$ cat config.mk
export PLATFORM = ihp-sg13g2
export DESIGN_NAME = shot_resolver_flat
export DESIGN_NICKNAME = d
export VERILOG_FILES = /design/src/rtl/batalla_pkg.sv /design/src/rtl/shot_resolver_if.sv /design/src/rtl/shot_resolver.sv /design/src/flat_wrapper.sv
export SDC_FILE = /design/constraint.sdc
export NUM_CORES = 1
export LEC_CHECK = 0
export BUFFER_PORTS_ARGS = -buffer_cell sg13g2_buf_2
export CAP_MARGIN = 15
export CORE_MARGIN = 24
export CORE_UTILIZATION = 40
export DETAILED_ROUTE_END_ITERATION = 10
export PLACE_DENSITY = 0.74
export SYNTH_ARGS = -nofsm -noshare
export SYNTH_HDL_FRONTEND = slang
export SYNTH_SLANG_ARGS = --single-unit
$ cat constraint.sdc
create_clock -name clk -period 2.4 [get_ports clk]
set_input_delay 0.36 -clock clk [delete_from_list [all_inputs] [get_ports clk]]
set_output_delay 0.36 -clock clk [all_outputs]
set_load 0.005 [all_outputs]
$ cat src/rtl/batalla_pkg.sv
// Shared definitions for the battleship game: cell encodings, shot results,
// board geometry and the resolver state encoding.
package batalla_pkg;

    localparam int BOARD_N = 5;

    typedef enum logic [1:0] {
        AGUA          = 2'b00,
        BARCO         = 2'b01,
        TIRO_FALLADO  = 2'b10,
        TIRO_ACERTADO = 2'b11
    } cell_t;

    typedef enum logic [1:0] {
        MISS    = 2'b00,
        HIT     = 2'b01,
        REPEAT  = 2'b10,
        INVALID = 2'b11
    } shot_result_t;

    // Board indexed as board[row][col].
    typedef cell_t [BOARD_N-1:0][BOARD_N-1:0] board_t;

    typedef enum logic [2:0] {
        S_IDLE   = 3'd0,
        S_SCAN   = 3'd1,
        S_READY  = 3'd2,
        S_CHECK  = 3'd3,
        S_WRITE  = 3'd4,
        S_REPORT = 3'd5,
        S_DONE   = 3'd6
    } state_t;

    // Value a shot leaves behind in a cell; already-shot cells are unchanged.
    function automatic cell_t mark_cell(input cell_t c);
        case (c)
            AGUA:    mark_cell = TIRO_FALLADO;
            BARCO:   mark_cell = TIRO_ACERTADO;
            default: mark_cell = c;
        endcase
    endfunction

endpackage

$ cat src/rtl/shot_resolver_if.sv
// Shot request / board write / result handshake between the turn logic
// (master) and the shot resolver (slave).
interface shot_resolver_if;
    import batalla_pkg::*;

    logic         shot_valid;
    logic [2:0]   shot_row;
    logic [2:0]   shot_col;
    logic         shot_ready;
    logic         wr_en;
    logic [2:0]   wr_row;
    logic [2:0]   wr_col;
    cell_t        wr_data;
    logic         result_valid;
    shot_result_t result_code;

    modport master (
        output shot_valid, shot_row, shot_col,
        input  shot_ready, wr_en, wr_row, wr_col, wr_data, result_valid, result_code
    );

    modport slave (
        input  shot_valid, shot_row, shot_col,
        output shot_ready, wr_en, wr_row, wr_col, wr_data, result_valid, result_code
    );

endinterface

$ cat src/rtl/shot_resolver.sv
// Shot resolver: scans the target board for ship cells, then accepts one shot
// at a time, classifies it, writes the marked cell back and reports the result.
// Every shot takes the same CHECK/WRITE/REPORT path so latency is fixed.
module shot_resolver
    import batalla_pkg::*;
#(
    parameter int N  = BOARD_N,
    parameter int CW = $clog2(N*N+1)
) (
    input  logic                    clk,
    input  logic                    rst,
    input  logic                    start,
    input  cell_t [N-1:0][N-1:0]    board,
    shot_resolver_if.slave          sif,
    output logic [CW-1:0]           ships_left,
    output logic                    game_over,
    output logic                    busy
);

    localparam logic [2:0] DIM_L    = 3'(N);
    localparam logic [2:0] LAST_IDX = 3'(N-1);

    state_t       r_state;
    logic [2:0]   r_row;
    logic [2:0]   r_col;
    logic [2:0]   r_scan_row;
    logic [2:0]   r_scan_col;
    logic [CW-1:0] r_ships;
    logic         r_shot_ready;
    logic         r_busy;
    logic         r_game_over;
    logic         r_wr_en;
    logic [2:0]   r_wr_row;
    logic [2:0]   r_wr_col;
    cell_t        r_wr_data;
    logic         r_result_valid;
    shot_result_t r_result_code;

    logic          w_in_range;
    logic [2:0]    w_rd_row;
    logic [2:0]    w_rd_col;
    cell_t         w_shot_cell;
    cell_t         w_scan_cell;
    logic [CW-1:0] w_scan_count;
    logic          w_scan_last;
    logic          w_start_scan;

    // Shot cell lookup; the index is clamped so an off-board shot never reads
    // past the array (its cell value is unused in that case).
    assign w_in_range   = (r_row < DIM_L) && (r_col < DIM_L);
    assign w_rd_row     = w_in_range ? r_row : 3'd0;
    assign w_rd_col     = w_in_range ? r_col : 3'd0;
    assign w_shot_cell  = board[w_rd_row][w_rd_col];

    assign w_scan_cell  = board[r_scan_row][r_scan_col];
    assign w_scan_count = r_ships + CW'(w_scan_cell == BARCO);
    assign w_scan_last  = (r_scan_row == LAST_IDX) && (r_scan_col == LAST_IDX);

    // start only (re)arms from the idle, waiting and finished states.
    assign w_start_scan = start &&
                          ((r_state == S_IDLE) || (r_state == S_READY) || (r_state == S_DONE));

    // Main FSM with registered outputs and the ship counter.
    always_ff @(posedge clk or negedge rst) begin
        if (!rst) begin
            r_state        <= S_IDLE;
            r_row          <= 3'd0;
            r_col          <= 3'd0;
            r_scan_row     <= 3'd0;
            r_scan_col     <= 3'd0;
            r_ships        <= '0;
            r_shot_ready   <= 1'b0;
            r_busy         <= 1'b0;
            r_game_over    <= 1'b0;
            r_wr_en        <= 1'b0;
            r_wr_row       <= 3'd0;
            r_wr_col       <= 3'd0;
            r_wr_data      <= AGUA;
            r_result_valid <= 1'b0;
            r_result_code  <= MISS;
        end else begin
            r_wr_en        <= 1'b0;
            r_result_valid <= 1'b0;

            if (w_start_scan) begin
                r_state      <= S_SCAN;
                r_scan_row   <= 3'd0;
                r_scan_col   <= 3'd0;
                r_ships      <= '0;
                r_busy       <= 1'b1;
                r_game_over  <= 1'b0;
                r_shot_ready <= 1'b0;
            end else begin
                case (r_state)
                    S_IDLE: begin
                        r_state <= S_IDLE;
                    end

                    S_SCAN: begin
                        r_ships <= w_scan_count;
                        if (r_scan_col == LAST_IDX) begin
                            r_scan_col <= 3'd0;
                            r_scan_row <= r_scan_row + 3'd1;
                        end else begin
                            r_scan_col <= r_scan_col + 3'd1;
                        end
                        if (w_scan_last) begin
                            r_busy <= 1'b0;
                            if (w_scan_count == '0) begin
                                r_state     <= S_DONE;
                                r_game_over <= 1'b1;
                            end else begin
                                r_state      <= S_READY;
                                r_shot_ready <= 1'b1;
                            end
                        end
                    end

                    S_READY: begin
                        if (sif.shot_valid) begin
                            r_row        <= sif.shot_row;
                            r_col        <= sif.shot_col;
                            r_state      <= S_CHECK;
                            r_shot_ready <= 1'b0;
                            r_busy       <= 1'b1;
                        end
                    end

                    S_CHECK: begin
                        r_state <= S_WRITE;
                        if (!w_in_range) begin
                            r_result_code <= INVALID;
                        end else begin
                            case (w_shot_cell)
                                AGUA: begin
                                    r_result_code <= MISS;
                                    r_wr_en       <= 1'b1;
                                    r_wr_row      <= r_row;
                                    r_wr_col      <= r_col;
                                    r_wr_data     <= mark_cell(w_shot_cell);
                                end
                                BARCO: begin
                                    r_result_code <= HIT;
                                    r_wr_en       <= 1'b1;
                                    r_wr_row      <= r_row;
                                    r_wr_col      <= r_col;
                                    r_wr_data     <= mark_cell(w_shot_cell);
                                    if (r_ships != '0) begin
                                        r_ships <= r_ships - CW'(1);
                                    end
                                end
                                default: begin
                                    r_result_code <= REPEAT;
                                end
                            endcase
                        end
                    end

                    S_WRITE: begin
                        r_state        <= S_REPORT;
                        r_result_valid <= 1'b1;
                    end

                    S_REPORT: begin
                        r_busy <= 1'b0;
                        if (r_ships == '0) begin
                            r_state     <= S_DONE;
                            r_game_over <= 1'b1;
                        end else begin
                            r_state      <= S_READY;
                            r_shot_ready <= 1'b1;
                        end
                    end

                    S_DONE: begin
                        r_state <= S_DONE;
                    end

                    default: begin
                        r_state      <= S_IDLE;
                        r_busy       <= 1'b0;
                        r_shot_ready <= 1'b0;
                    end
                endcase
            end
        end
    end

    assign sif.shot_ready   = r_shot_ready;
    assign sif.wr_en        = r_wr_en;
    assign sif.wr_row       = r_wr_row;
    assign sif.wr_col       = r_wr_col;
    assign sif.wr_data      = r_wr_data;
    assign sif.result_valid = r_result_valid;
    assign sif.result_code  = r_result_code;
    assign ships_left       = r_ships;
    assign game_over        = r_game_over;
    assign busy             = r_busy;

endmodule

$ cat src/flat_wrapper.sv
// flat-port wrapper written by rule: the top's interface ports become plain ports
module shot_resolver_flat import batalla_pkg::*;
#(
    parameter int N  = BOARD_N,
    parameter int CW = $clog2(N*N+1)
)
  (clk, rst, start, board, ships_left, game_over, busy, sif_shot_valid, sif_shot_row, sif_shot_col, sif_shot_ready, sif_wr_en, sif_wr_row, sif_wr_col, sif_wr_data, sif_result_valid, sif_result_code);
  shot_resolver_if sif_i ();
  input  logic clk;
  input  logic rst;
  input  logic start;
  input  cell_t [N-1:0][N-1:0] board;
  output logic [CW-1:0] ships_left;
  output logic game_over;
  output logic busy;
  input wire logic [$bits(sif_i.shot_valid)-1:0] sif_shot_valid;
  input wire logic [$bits(sif_i.shot_row)-1:0] sif_shot_row;
  input wire logic [$bits(sif_i.shot_col)-1:0] sif_shot_col;
  output wire logic [$bits(sif_i.shot_ready)-1:0] sif_shot_ready;
  output wire logic [$bits(sif_i.wr_en)-1:0] sif_wr_en;
  output wire logic [$bits(sif_i.wr_row)-1:0] sif_wr_row;
  output wire logic [$bits(sif_i.wr_col)-1:0] sif_wr_col;
  output wire logic [$bits(sif_i.wr_data)-1:0] sif_wr_data;
  output wire logic [$bits(sif_i.result_valid)-1:0] sif_result_valid;
  output wire logic [$bits(sif_i.result_code)-1:0] sif_result_code;
  assign sif_i.shot_valid = sif_shot_valid;
  assign sif_i.shot_row = sif_shot_row;
  assign sif_i.shot_col = sif_shot_col;
  assign sif_shot_ready = sif_i.shot_ready;
  assign sif_wr_en = sif_i.wr_en;
  assign sif_wr_row = sif_i.wr_row;
  assign sif_wr_col = sif_i.wr_col;
  assign sif_wr_data = sif_i.wr_data;
  assign sif_result_valid = sif_i.result_valid;
  assign sif_result_code = sif_i.result_code;
  shot_resolver #(.N(N), .CW(CW)) u_core (.clk(clk), .rst(rst), .start(start), .board(board), .sif(sif_i), .ships_left(ships_left), .game_over(game_over), .busy(busy));
endmodule
# Word level (Yosys, flattened, before mapping)

Index checks and enable logic that the tools add are counted.

$add $sub $neg: 4
Order comparisons: 6
Equal/unequal tests: 20
Mux-type cells: 51
Bitwise gates (word level): 1
Reductions and logical operators: 27

Operators with widths:

| cell                                                                     | number |
|---|---|
| 10-bit binary-select mux with 3-bit select                               | 2 |
| 3-bit 2-to-1 mux                                                         | 13 |
| 10-bit 2-to-1 mux                                                        | 2 |
| 5-bit 2-to-1 mux                                                         | 4 |
| 1-bit 2-to-1 mux                                                         | 18 |
| 3-bit by 1-bit inequality test with 1-bit output (second input constant) | 6 |
| 3-bit one-hot mux with 6 select lines                                    | 1 |
| 3-bit by 4-bit < comparator with 1-bit output (second input constant)    | 4 |
| 4-bit AND reduction                                                      | 4 |
| 3-bit == test (second input constant)                                    | 5 |
| 2-bit binary-select mux with 3-bit select                                | 2 |
| 5-bit zero test                                                          | 2 |
| 5-bit one-hot mux with 2 select lines                                    | 1 |
| 3-bit by 2-bit inequality test with 1-bit output (second input constant) | 3 |
| 2-bit one-hot mux with 2 select lines                                    | 2 |
| 3-bit by 1-bit adder with 3-bit output (second input constant)           | 2 |
| 3-bit by 2-bit == test with 1-bit output (second input constant)         | 2 |
| 3-bit < comparator (second input constant)                               | 2 |
| 2-bit 2-to-1 mux                                                         | 3 |
| 2-bit AND reduction                                                      | 3 |
| 3-bit AND reduction                                                      | 2 |
| 2-bit nonzero test                                                       | 3 |
| 3-bit nonzero test                                                       | 2 |
| 5-bit by 1-bit adder with 5-bit output                                   | 1 |
| other kinds (16)                                                         | 20 |

Register bits after elaboration: 35
Output and inout bits: 20
Logic and storage cells: 124

# Depth between registers and ports, before layout

Word-level depth: 13
Gate-level depth with buffers: 13
Mapped depth without buffers: 8

# Least setup slack after synthesis

No wires, ideal clock.

Path kind: register to register
Start point: register u_core.r_col[0]
End point: register u_core.r_ships[2] (netlist: u_core.ships_left[2])
Library setup time: 122 ps
Arrival time: 1,554 ps
Path slack: 724 ps
Stages on the path, launching flop included: 13
Buffers on the path: 4
Period minus slack after synthesis: 1,676 ps
Cells stage by stage: dfrbpq_1 > buf_8 > o21ai_1 > buf_8 > and2_2 > buf_8 > nand3_1 > a21o_1 > a221oi_1 > o21ai_1 > buf_4 > a221oi_1 > mux2_1

Word-level cells in the longest chain between the ends: 10
Elaborated cells between the ends (all ways): 12
Classes of those cells: 1 x order compare; 3 x eq/ne; 6 x mux; 2 x reduce/logical

RTL lines:

| what                                                       | RTL line             | text |
|---|---|---|
| start: declaration                                         | shot_resolver.sv:25  | `logic [2:0] r_col;` |
| start signal: assignment                                   | shot_resolver.sv:122 | `r_col <= sif.shot_col;` |
| 3-bit < comparator                                         | shot_resolver.sv:50  | `assign w_in_range = (r_row < DIM_L) && (r_col < DIM_L);` |
| 1-bit logical AND                                          | shot_resolver.sv:50  |  |
| 3-bit 2-to-1 mux                                           | shot_resolver.sv:51  | `assign w_rd_row = w_in_range ? r_row : 3'd0;` |
| 10-bit binary-select mux with 3-bit select                 | shot_resolver.sv:53  | `assign w_shot_cell = board[w_rd_row][w_rd_col];` |
| 10-bit 2-to-1 mux (not written as such)                    | shot_resolver.sv:53  |  |
| 2-bit binary-select mux with 3-bit select                  | shot_resolver.sv:53  |  |
| 2-bit 2-to-1 mux (not written as such)                     | shot_resolver.sv:53  |  |
| 2-bit by 1-bit == test with 1-bit output                   | shot_resolver.sv:134 | `case (w_shot_cell)` |
| 3-bit by 1-bit inequality test with 1-bit output (no line) | -                    |  |
| 4-bit AND reduction (no line) *                            | -                    |  |
| end signal: assignment                                     | shot_resolver.sv:100 | `r_ships <= w_scan_count;` |
| end signal: assignment                                     | shot_resolver.sv:149 | `r_ships <= r_ships - CW'(1);` |
| end: declaration                                           | shot_resolver.sv:28  | `logic [CW-1:0] r_ships;` |

Mark *: on every way between the ends. The rest lies on a longest branch, timed or not. The select of a mux whose other input is x is not followed.
A chain may end at the register's enable or synchronous reset.

# Final worst setup path

Same ends and word-level chain as after synthesis.

==> impl_metrics.csv <==
group,metric,value,unit
critical_path,cp.arrival,2.33,ns
layout,num_antenna_cells,0,
synth,avgSynthCellArea,14.0,sq um
critical_path,path_max_fanout,8,
synth,netlist.area_leader.share,31.4,%
die,ios,80,
critical_path,cp_data_required_time,2.51,ns
pwr,p_sw_share,36.2,%
grt,grt.overflow.total,0,
layout,stdcell_count,483,
pwr,p_leak,461,nW
detailed_routing,via_per_inst,6.59,
detailed_routing,routed_wl,13.7,mm
pwr,comb_power_share,47.5,%
critical_path,path_buf_inv,1,
timing,tns,0,ns
timing,fin_skew,0.00660,ns
synth,yosysSeqAreaShare,31.4,%
critical_path,cpPeakStageDelay,0.30,ns
pwr,p_total,2.83,mW
layout,final_area,6210,sq um
pwr,clkPwrFrac,10.1,%
critical_path,slowest_stage,"o21ai_1",
clock_tree,cts_tree,"built",
synth,ys_ff_latch,35,
status,status,"complete, no violations",
synth,ys.flop_type,"dfrbpq_1",
synth,synth_top_area_cell,"dfrbpq_1",
clock_tree,htree_levels,3,
critical_path,criticalPathCategory,"flip-flop to flip-flop",
timing,worst_pin_slew,0.368,ns
die,die_x,165,um
detailed_routing,vias,3181,
clock_tree,cts_setup_buffers,0,
min_path,min_from,"u_core.sif.wr_data[1]$_DFFE_PN0P_",
detailed_routing,drc,0,
die,taps,0,
placement,dp_hpwl,11.6,mm
pwr,p_int,1.80,mW
grt,track_usage,6.92,%
detailed_routing,post_drt_wl_per_cell,28.4,um
layout,nets,540,
placement,io_buffers,79,
detailed_routing,drt_pass1_iterations,4,
grt,antenna_found_initial,0,
pwr,p_seq_share,42.5,%
critical_path,r2r-start,"u_core.r_col[0]$_DFFE_PN0P_",
synth,ys_warn_count,1,
die,die_area,27200,sq um
die,die_h,165,um
placement,placed_cells,469,
pwr,p_sw,1.02,mW
grt,grt_pass1_vias,3092,
timing,finalSetupViolations,0,
placement,gp_congestion,0.567,
synth,synth.most_common_cell,"o21ai_1",
timing,finalHoldViolations,0,
die,rows,30,
synth,synthesis.nets,451,
clock_tree,clockBufferDepth,2,
clock_tree,path_clk_slew,0.04,ns
critical_path,path_delay_family,"compound AO/OA/AOI/OAI gates",
timing,slew_headroom,85.3,%
clock_tree,cts_sinks,35,
layout,fillers,831,
clock_tree,cts_buffers,9,
detailed_routing,antenna_left,0,
synth,synth_area_leaders,"dfrbpq_1 (31%), mux2_1 (11%), o21ai_1 (7.0%), a221oi_1 (5.6%), a21oi_1 (4.3%)",
timing,finalCriticalPeriod,2.22,ns
layout,final_layout_size_suffix_gt1_share,19.3,%
timing,drv_fanout,0,
clock_tree,cts.root.buffer_cell,"buf_4",
detailed_routing,drtIter0Drc,314,
timing,rsz0062_at_grt,"no",
critical_path,path_cells,"o21ai_1, buf_1, and3_1, nor3_1, a21o_1, a221oi_1, o21ai_1, a221oi_1, mux2_1",
die,core,13200,sq um
grt,grt_max_degree,9,
placement,placed_cell_area,6050,sq um
timing,fin_crit_sh,92.5,%
synth,synthCells,391,
clock_tree,cts-resized-gates,0,
clock_tree,cts-hold-fix-buffers,0,
layout,synthToLayoutAreaGrowth,13.7,%
critical_path,critPathLaunch,"u_core.r_col[0]$_DFFE_PN0P_",
synth,ys_types,30,
pwr,pwr_density_cell,455,nW/um^2
clock_tree,insertion_delay,0.23,ns
critical_path,cp-start-kind,"flip-flop",
grt,grt_pass1_wl,21.2,mm
timing,fmax,451,MHz
job,maxCapViolCount,0,
timing,slew_violations,0,
critical_path,crit_path_end_kind,"flip-flop",
pwr,vdd_ir_drop_max,4.78,mV
min_path,hp-class,"flip-flop to flip-flop",
die,initial_utilization,41.3,%
synth,synthesis.area,5460,sq um
synth,synthTopCellsByCount,"o21ai_1 (42), dfrbpq_1 (35), mux2_1 (32)",
[metal layers]
layer | track usage, % | up-vias | wire [um] | share of wire [%]
Metal5 | 0 | - | 5 | 0.036
Metal1 | - | 1602 | - | -
Metal3 | 9.92 | 146 | 5640 | 41
Metal2 | 18.4 | 1431 | 7190 | 52
Metal4 | 0.439 | 2 | 884 | 6.4
[state kept, by name (all words and copies together) (netlist names)]
name,cells
u_core.sif.wr_col,3
u_core.sif.wr_en,1
u_core.sif.result_valid,1
u_core.sif.result_code,2
u_core.game_over,1
u_core.ships_left,5
u_core.sif.shot_ready,1
u_core.sif.wr_row,3
u_core.r_scan_col,3
u_core.r_col,3
u_core.r_state,3
u_core.busy,1
u_core.r_scan_row,3
u_core.r_row,3
u_core.sif.wr_data,2
[power groups by stage]
stage,combinational [mW],sequential (mW),clock [mW]
6_report,1.34,1.20,0.284
5_1_grt,1.49,1.23,0.317
4_1_cts,1.33,1.20,0.291
3_5_place_dp,1.33,1.21,0
3_3_place_gp,1.31,1.20,0
2_1_floorplan,1.07,1.14,0
[path summary, 6_finish.rpt]
check                      depth (start not counted)  slack (ns)                                 to
setup / recovery                                   9        0.18   u_core.ships_left[2]$_DFFE_PN0P_
hold / removal                                     1        0.28  u_core.sif.wr_data[1]$_DFFE_PN0P_
setup reg to reg                                   9        0.18   u_core.ships_left[2]$_DFFE_PN0P_
hold reg to reg                                    1        0.28  u_core.sif.wr_data[1]$_DFFE_PN0P_
max in group asynchronous                          3        1.50        u_core.r_col[2]$_DFFE_PN0P_
min in group asynchronous                          1        0.35   u_core.ships_left[4]$_DFFE_PN0P_
[placed cells by master (no fill, tap or decap), types with 15 or more instances in the layout]
cell,count
inv_1,31
dfrbpq_1,35
buf_1,32
a21oi_1,26
nor2_1,27
a221oi_1,21
o21ai_1,42
nand2_1,27
mux2_1,32
buf_2,80
nand3_1,15
[layout make-up]
| class | instances | area (sq um) | share of cell area (%) |
|---|---|---|---|
| Clock buffer | 9 | 131 | 2.10 |
| Multi-Input combinational cell | 296 | 3240 | 52.1 |
| Timing Repair Buffer | 112 | 958 | 15.4 |
| Inverter | 26 | 142 | 2.28 |
| Clock inverter | 5 | 27.2 | 0.438 |
| Sequential cell | 35 | 1710 | 27.6 |
[kinds of logic (layout without fill, tap and decap cells)]
| group | Yosys count | in the layout | synth area share [%] |
|---|---|---|---|
| xor+xnor | 3 | 3 | 0.797 |
| buf+inv | 60 | 152 | 9.33 |
| compound gates | 105 | 105 | 20.4 |
| mux | 36 | 36 | 13.4 |
| flops | 35 | 35 | 31.4 |
| simple gates | 152 | 152 | 24.7 |
[stage by stage]
step           hold WS [ns]  utilization (%)  setup slack [ns]
2_1_floorplan         0.270                -             0.724
3_3_place_gp          0.280             45.8             0.346
3_5_place_dp          0.280             45.8             0.211
4_1_cts               0.288             47.0             0.196
5_1_grt               0.298             47.0          0.000437
6_report              0.282             47.0             0.180
No activity file was read; power rests on OpenSTA's default activity.
